**config.mk**
```make
export PLATFORM = asap7
export DESIGN_NAME = fetch_queue_stage_flat
export DESIGN_NICKNAME = d
export VERILOG_FILES = /design/src/rtl/fetch_queue_stage_if.sv /design/src/rtl/fetch_queue_stage.sv /design/src/flat_wrapper.sv
export SDC_FILE = /design/constraint.sdc
export NUM_CORES = 1
export LEC_CHECK = 0
export BUFFER_PORTS_ARGS = -buffer_cell BUFx2_ASAP7_75t_R
export CAP_MARGIN = 10
export CELL_PAD_IN_SITES_DETAIL_PLACEMENT = 0
export CELL_PAD_IN_SITES_GLOBAL_PLACEMENT = 1
export CORE_MARGIN = 1.2
export CORE_UTILIZATION = 40
export CORNER = WC
export DETAILED_ROUTE_END_ITERATION = 10
export PLACE_DENSITY = 0.71
export SYNTH_ARGS = -nofsm -noshare
export SYNTH_HDL_FRONTEND = slang
export SYNTH_SLANG_ARGS = --single-unit
```
**constraint.sdc**
```tcl
# times in ps, capacitances in fF
create_clock -name clk -period 640 [get_ports clk]
set_input_delay 64 -clock clk [delete_from_list [all_inputs] [get_ports clk]]
set_output_delay 64 -clock clk [all_outputs]
set_load 1 [all_outputs]
```
**src/rtl/fetch_queue_stage_if.sv**
```systemverilog
// Fetch-queue stage bus: instruction memory port, branch predictor lookup,
// execute-stage redirect and the decode-side valid/ready handshake.
// The master modport is the fetch stage itself; slave is its environment.
interface fetch_queue_stage_if #(
    parameter int unsigned PC_WIDTH   = 32,
    parameter int unsigned INST_WIDTH = 32
);
    logic [PC_WIDTH-1:0]   imem_addr;
    logic [INST_WIDTH-1:0] imem_rdata;
    logic                  pred_taken;
    logic [PC_WIDTH-1:0]   pred_target;
    logic                  redirect_valid;
    logic [PC_WIDTH-1:0]   redirect_pc;
    logic                  out_valid;
    logic                  out_ready;
    logic [PC_WIDTH-1:0]   out_pc;
    logic [INST_WIDTH-1:0] out_inst;
    logic                  out_pred_taken;

    modport master (
        output imem_addr,
        input  imem_rdata,
        input  pred_taken,
        input  pred_target,
        input  redirect_valid,
        input  redirect_pc,
        output out_valid,
        input  out_ready,
        output out_pc,
        output out_inst,
        output out_pred_taken
    );

    modport slave (
        input  imem_addr,
        output imem_rdata,
        output pred_taken,
        output pred_target,
        output redirect_valid,
        output redirect_pc,
        input  out_valid,
        output out_ready,
        input  out_pc,
        input  out_inst,
        input  out_pred_taken
    );
endinterface

```
**src/rtl/fetch_queue_stage.sv**
```systemverilog
// Fetch stage: PC generator feeding a circular instruction queue that sits
// between an asynchronous-read instruction memory and decode. Predicted-taken
// control transfers redirect the PC in the same cycle; an execute redirect
// flushes the queue. Optional macro FETCH_PERF_COUNTERS_EN adds saturating
// fetched / flushed / full-cycle counters.
module fetch_queue_stage #(
    parameter int unsigned          PC_WIDTH    = 32,
    parameter int unsigned          INST_WIDTH  = 32,
    parameter int unsigned          QUEUE_DEPTH = 4,
    parameter logic [PC_WIDTH-1:0]  RESET_PC    = '0
) (
    input  logic                       clk,
    input  logic                       rst,
    fetch_queue_stage_if.master        bus
`ifdef FETCH_PERF_COUNTERS_EN
    ,
    output logic [31:0]                perf_fetched,
    output logic [31:0]                perf_flushed,
    output logic [31:0]                perf_full_cycles
`endif
);

    localparam int unsigned PTR_W = (QUEUE_DEPTH > 1) ? $clog2(QUEUE_DEPTH) : 1;
    localparam int unsigned CNT_W = PTR_W + 1;
    localparam logic [CNT_W-1:0] DEPTH_C = CNT_W'(QUEUE_DEPTH);

    // Control state
    logic [PC_WIDTH-1:0] pc_q,     pc_d;
    logic [PTR_W-1:0]    rd_ptr_q, rd_ptr_d;
    logic [PTR_W-1:0]    wr_ptr_q, wr_ptr_d;
    logic [CNT_W-1:0]    count_q,  count_d;

    // Queue storage (data only, never reset: pointers/count define validity)
    logic [PC_WIDTH-1:0]   pc_mem_q   [QUEUE_DEPTH];
    logic [INST_WIDTH-1:0] inst_mem_q [QUEUE_DEPTH];
    logic                  pt_mem_q   [QUEUE_DEPTH];

    logic                is_ctrl;
    logic                taken;
    logic                full;
    logic                push;
    logic                pop;
    logic [PC_WIDTH-1:0] seq_pc;
    logic [PC_WIDTH-1:0] tgt_pc;
    logic [PC_WIDTH-1:0] redir_pc;

    // Low bits of the target buses are discarded by word alignment.
    logic unused_bits;
    assign unused_bits = ^{bus.pred_target[1:0], bus.redirect_pc[1:0]};

    // Decode the opcode to see whether the predictor's opinion applies
    always_comb begin
        is_ctrl = 1'b0;
        unique case (bus.imem_rdata[6:0])
            7'b1100011,
            7'b1100111,
            7'b1101111: is_ctrl = 1'b1;
            default:    is_ctrl = 1'b0;
        endcase
    end

    assign taken    = is_ctrl & bus.pred_taken;
    assign full     = (count_q == DEPTH_C);
    assign push     = !rst & !bus.redirect_valid & !full;
    assign pop      = bus.out_valid & bus.out_ready & !bus.redirect_valid;
    assign seq_pc   = pc_q + PC_WIDTH'(4);
    assign tgt_pc   = {bus.pred_target[PC_WIDTH-1:2], 2'b00};
    assign redir_pc = {bus.redirect_pc[PC_WIDTH-1:2], 2'b00};

    // Head of queue drives decode directly; a redirect hides it this cycle
    always_comb begin
        bus.imem_addr      = pc_q;
        bus.out_valid      = (count_q != '0) & !bus.redirect_valid;
        bus.out_pc         = pc_mem_q[rd_ptr_q];
        bus.out_inst       = inst_mem_q[rd_ptr_q];
        bus.out_pred_taken = pt_mem_q[rd_ptr_q];
    end

    // Next-state for PC, pointers and occupancy
    always_comb begin
        pc_d     = pc_q;
        rd_ptr_d = rd_ptr_q;
        wr_ptr_d = wr_ptr_q;
        count_d  = count_q;
        if (bus.redirect_valid) begin
            pc_d     = redir_pc;
            rd_ptr_d = '0;
            wr_ptr_d = '0;
            count_d  = '0;
        end else begin
            if (push) begin
                pc_d     = taken ? tgt_pc : seq_pc;
                wr_ptr_d = wr_ptr_q + PTR_W'(1);
            end
            if (pop) begin
                rd_ptr_d = rd_ptr_q + PTR_W'(1);
            end
            count_d = count_q + CNT_W'(push) - CNT_W'(pop);
        end
    end

    // Control registers with synchronous reset taking priority
    always_ff @(posedge clk) begin
        if (rst) begin
            pc_q     <= RESET_PC;
            rd_ptr_q <= '0;
            wr_ptr_q <= '0;
            count_q  <= '0;
        end else begin
            pc_q     <= pc_d;
            rd_ptr_q <= rd_ptr_d;
            wr_ptr_q <= wr_ptr_d;
            count_q  <= count_d;
        end
    end

    // Write the fetched entry into the slot at the write pointer
    always_ff @(posedge clk) begin
        if (push) begin
            pc_mem_q[wr_ptr_q]   <= pc_q;
            inst_mem_q[wr_ptr_q] <= bus.imem_rdata;
            pt_mem_q[wr_ptr_q]   <= taken;
        end
    end

`ifdef FETCH_PERF_COUNTERS_EN
    // Saturating 32-bit accumulate
    function automatic logic [31:0] sat_add(input logic [31:0] a, input logic [31:0] b);
        logic [32:0] s;
        s = {1'b0, a} + {1'b0, b};
        return s[32] ? '1 : s[31:0];
    endfunction

    logic [31:0] perf_fetched_q,     perf_fetched_d;
    logic [31:0] perf_flushed_q,     perf_flushed_d;
    logic [31:0] perf_full_cycles_q, perf_full_cycles_d;

    // Counter next-state: flushed accumulates the occupancy thrown away
    always_comb begin
        perf_fetched_d     = perf_fetched_q;
        perf_flushed_d     = perf_flushed_q;
        perf_full_cycles_d = perf_full_cycles_q;
        if (push) begin
            perf_fetched_d = sat_add(perf_fetched_q, 32'd1);
        end
        if (bus.redirect_valid) begin
            perf_flushed_d = sat_add(perf_flushed_q, 32'(count_q));
        end
        if (full) begin
            perf_full_cycles_d = sat_add(perf_full_cycles_q, 32'd1);
        end
    end

    // Counter registers
    always_ff @(posedge clk) begin
        if (rst) begin
            perf_fetched_q     <= '0;
            perf_flushed_q     <= '0;
            perf_full_cycles_q <= '0;
        end else begin
            perf_fetched_q     <= perf_fetched_d;
            perf_flushed_q     <= perf_flushed_d;
            perf_full_cycles_q <= perf_full_cycles_d;
        end
    end

    assign perf_fetched     = perf_fetched_q;
    assign perf_flushed     = perf_flushed_q;
    assign perf_full_cycles = perf_full_cycles_q;
`endif

endmodule

```
**src/flat_wrapper.sv**
```systemverilog
// flat-port wrapper written by rule: the top's interface ports become plain ports
module fetch_queue_stage_flat 
#(
    parameter int unsigned          PC_WIDTH    = 32,
    parameter int unsigned          INST_WIDTH  = 32,
    parameter int unsigned          QUEUE_DEPTH = 4,
    parameter logic [PC_WIDTH-1:0]  RESET_PC    = '0
)
  (clk, rst, bus_imem_addr, bus_imem_rdata, bus_pred_taken, bus_pred_target, bus_redirect_valid, bus_redirect_pc, bus_out_valid, bus_out_ready, bus_out_pc, bus_out_inst, bus_out_pred_taken);
  fetch_queue_stage_if #(.PC_WIDTH(PC_WIDTH), .INST_WIDTH(INST_WIDTH)) bus_i ();
  input  logic clk;
  input  logic rst;
  output wire logic [$bits(bus_i.imem_addr)-1:0] bus_imem_addr;
  input wire logic [$bits(bus_i.imem_rdata)-1:0] bus_imem_rdata;
  input wire logic [$bits(bus_i.pred_taken)-1:0] bus_pred_taken;
  input wire logic [$bits(bus_i.pred_target)-1:0] bus_pred_target;
  input wire logic [$bits(bus_i.redirect_valid)-1:0] bus_redirect_valid;
  input wire logic [$bits(bus_i.redirect_pc)-1:0] bus_redirect_pc;
  output wire logic [$bits(bus_i.out_valid)-1:0] bus_out_valid;
  input wire logic [$bits(bus_i.out_ready)-1:0] bus_out_ready;
  output wire logic [$bits(bus_i.out_pc)-1:0] bus_out_pc;
  output wire logic [$bits(bus_i.out_inst)-1:0] bus_out_inst;
  output wire logic [$bits(bus_i.out_pred_taken)-1:0] bus_out_pred_taken;
  assign bus_imem_addr = bus_i.imem_addr;
  assign bus_i.imem_rdata = bus_imem_rdata;
  assign bus_i.pred_taken = bus_pred_taken;
  assign bus_i.pred_target = bus_pred_target;
  assign bus_i.redirect_valid = bus_redirect_valid;
  assign bus_i.redirect_pc = bus_redirect_pc;
  assign bus_out_valid = bus_i.out_valid;
  assign bus_i.out_ready = bus_out_ready;
  assign bus_out_pc = bus_i.out_pc;
  assign bus_out_inst = bus_i.out_inst;
  assign bus_out_pred_taken = bus_i.out_pred_taken;
  fetch_queue_stage #(.PC_WIDTH(PC_WIDTH), .INST_WIDTH(INST_WIDTH), .QUEUE_DEPTH(QUEUE_DEPTH), .RESET_PC(RESET_PC)) u_core (.clk(clk), .rst(rst), .bus(bus_i));
endmodule
```
==> results_dict.tcl <==
set metrics [dict create \
    min_from "bus_imem_rdata[21]" \
    tightest_slew_ps 249 \
    fin_cells 2031 \
    ys_warn_count 1 \
    grt_pass1_wl_um 7330 \
    r2r_start "u_core.count_q[1]" \
    utilization_pct 45.0 \
    post-place-cells 1938 \
    num-fill-cells 2700 \
    htree_levels 1 \
    grt_overflow 0 \
    cts_buffer_depth 3 \
    drive_gt1_share_pct 35.8 \
    clk_pin_slew_ps 23 \
    drt_drc_violations_left 0 \
    grt_max_degree 67 \
    final.setup.tns_ps 0 \
    cp_max_fo 65 \
    max_freq_ghz 1.66 \
    ff_latch_area_sq_um 87.8 \
    pwr-share-clk_pct 29.1 \
    syn-num-nets 1797 \
    hold_class "input pin to flip-flop" \
    switching_share_pct 24.9 \
    vdd_drop_max_mv 1.67 \
    diodes 0 \
    final_antenna_net_count 0 \
    io_buffer_count 194 \
    crit_path_start_kind "flip-flop" \
    drv_slew 0 \
    drt-pass1-iter-count 4 \
    yosysSeqAreaShare_pct 41.8 \
    final_common_cell "DFFHQNx1" \
    die_h_um 25.3 \
    syn2layout_area_growth_pct 11.0 \
    drt_iter0_markers 322 \
    end_kind "primary output" \
    wirelength_um 4880 \
    synth_seq_cells 301 \
    routedWlPerCell_um 2.40 \
    rows 84 \
    syn_area_sq_um 210 \
    slew_headroom_pct 22.2 \
    cts_tree "done" \
    setup_slack_ps 35.8 \
    track_usage_pct 8.89 \
    min_path_cells 3 \
    grt_pass1_vias 13400 \
    ff2ff_setup_slack_ps 90 \
    arrival_ps 540 \
    die_x_um 25.3 \
    pin_count 199 \
    power_density_mw_per_mm2 4950 \
    period_minus_slack_ps 604 \
    multi_input_area_sq_um 103 \
    hold_path_end "u_core.inst_mem_q[2][21]" \
    setup_viol 0 \
    hpwl_um 3130 \
    p_leak_uw 3.01 \
    place_congestion 0.552 \
    rsz0062_at_grt "false" \
    cts-root-buf "BUFx8" \
    core_sq_um 518 \
    cts_sinks 301 \
    syn_area_per_cell_sq_um 0.124 \
    dp_slack_ps 75.7 \
    finClkSkew_ps 11.4 \
    vias 14700 \
    r2r_end "u_core.bus.imem_addr[30]" \
    ys_types 37 \
    p_sw_uw 288 \
    finalHoldViolCount 0 \
    comb_power_share_pct 20.1 \
    internal_power_uw 864 \
    syn_inst 1695 \
    stdcell_area_sq_um 233 \
    num-nets-final 1954 \
    finalCritPeriodShare_pct 94.4 \
    initial_core_util_pct 40.5 \
    status "finished clean" \
    clock_latency_ps 126 \
    r2r.worst_path.cells 7 \
    fp.dieArea_sq_um 641 \
    crit_type "flip-flop to primary output" \
    most-common-layout-cells "299 x DFFHQNx1, 268 x AO21x1, 265 x BUFx2" \
    drv_cap 0 \
    required_ps 576 \
    seqPwrFrac_pct 50.7 \
    place_area_sq_um 221 \
    viasPerCell 7.25 \
    cts_buffers 19 \
]
[layout make-up]
type                    instances  share of cell area [%]
repair buffers                285                    9.41
well taps                     168                    2.10
clock inverters                 3                   0.106
multi-input cells            1070                    44.3
flip-flops and latches        301                    37.7
clock buffers                  29                    3.06
inverters                     175                    3.31
[routing by layer]
layer,GRT usage [%],vias up,wire length [um]
M1,-,5894,-
M5,1.50,0,109
M7,0,-,0
M3,17.9,692,2290
M2,21.3,8026,2060
M6,0,0,0
M4,2.55,121,416
[power groups by stage]
stage | combinational, uW | clock [uW] | sequential (uW)
global route | 246 | 356 | 589
global placement | 226 | 0 | 600
floorplan | 187 | 0 | 591
CTS | 234 | 342 | 586
finish | 233 | 336 | 586
detailed placement | 228 | 0 | 600
[worst max-delay path by stage]
stage | from | to | depth (start not counted)
6_report | flip-flop | bus_out_pc[4] | 4
5_1_grt | flip-flop | bus_out_pc[4] | 4
4_1_cts | flip-flop | bus_out_pc[5] | 4
3_5_place_dp | bus_redirect_valid | u_core.inst_mem_q[0][25] | 7
3_3_place_gp | bus_redirect_valid | u_core.inst_mem_q[0][22] | 7
2_1_floorplan | u_core.count_q[1] | u_core.count_q[2] | 9
[registers in the layout (all words and copies together) (netlist names), named ones only]
| register | cells |
|---|---|
| u_core.count_q | 3 |
| u_core.wr_ptr_q | 2 |
| u_core.bus.imem_addr | 32 |
| u_core.inst_mem_q | 128 |
| u_core.rd_ptr_q | 2 |
| u_core.pt_mem_q | 4 |
| u_core.pc_mem_q | 128 |
[worst max-delay path: stages, from the launching register on]
cell and delay [ps]:
DFFHQNx3 142, INVx5 88, OA211x2 95, AO21x1 41, BUFx2 35
[synthesized netlist by cell type]
cell,instances,area [sq um]
AND3x1,18,1.57
DFFHQNx1,301,87.8
AO222x2,15,2.62
OA21x2,155,15.8
OR5x1,7,0.816
XNOR2x2,11,1.76
XNOR2x1,1,0.175
AND4x1,3,0.306
INVx2,1,0.0583
AOI211x1,2,0.350
OA211x2,69,8.05
NAND2x1,201,17.6
AO21x1,268,23.4
AO211x2,1,0.233
AND5x1,1,0.117
AO22x1,6,0.787
OAI21x1,9,1.05
BUFx3,10,0.875
XOR2x2,1,0.160
AND2x2,81,7.09
BUFx6f,3,0.437
AOI221x1,3,0.612
OR4x1,11,1.12
BUFx4f,1,0.117
BUFx2,135,9.84
AOI21x1,4,0.467
NOR2x1,149,13.0
OR3x1,23,2.01
INVx1,174,7.61
FAx1,1,0.204
OA31x2,5,1.09
AND3x2,1,0.102
AO221x1,3,0.437
AO32x1,11,1.28
AOI22x1,1,0.146
OR2x2,7,0.612
OAI22x1,2,0.292
[per-stage QoR]
step,total power (uW),hold slack (ps)
floorplan,777,76.7
global placement,826,96.3
detailed placement,827,96.3
CTS,1160,0.0313
global route,1190,0.307
finish,1150,5.33
[cells by family (layout without fill, tap and decap cells)]
logic type / Yosys count / count (layout) / share of synthesized area [%]
AOI/OAI and AO/OA: 554 / 554 / 27.0
and+or+nand+nor: 502 / 502 / 21.1
buffers and inverters: 324 / 492 / 9.02
DFF: 301 / 301 / 41.8
xor gates and xnor gates: 13 / 13 / 0.999
adders and majority gates: 1 / 1 / 0.0972
[repair_timing]
item | in CTS | in global routing
hold buffers | 55 | 5
resized for setup | 1 | 1
setup endpoints to repair | 65 | 51
hold endpoints to repair | 90 | 6
setup buffers | 0 | 1
(Power assumes the default switching activity.)
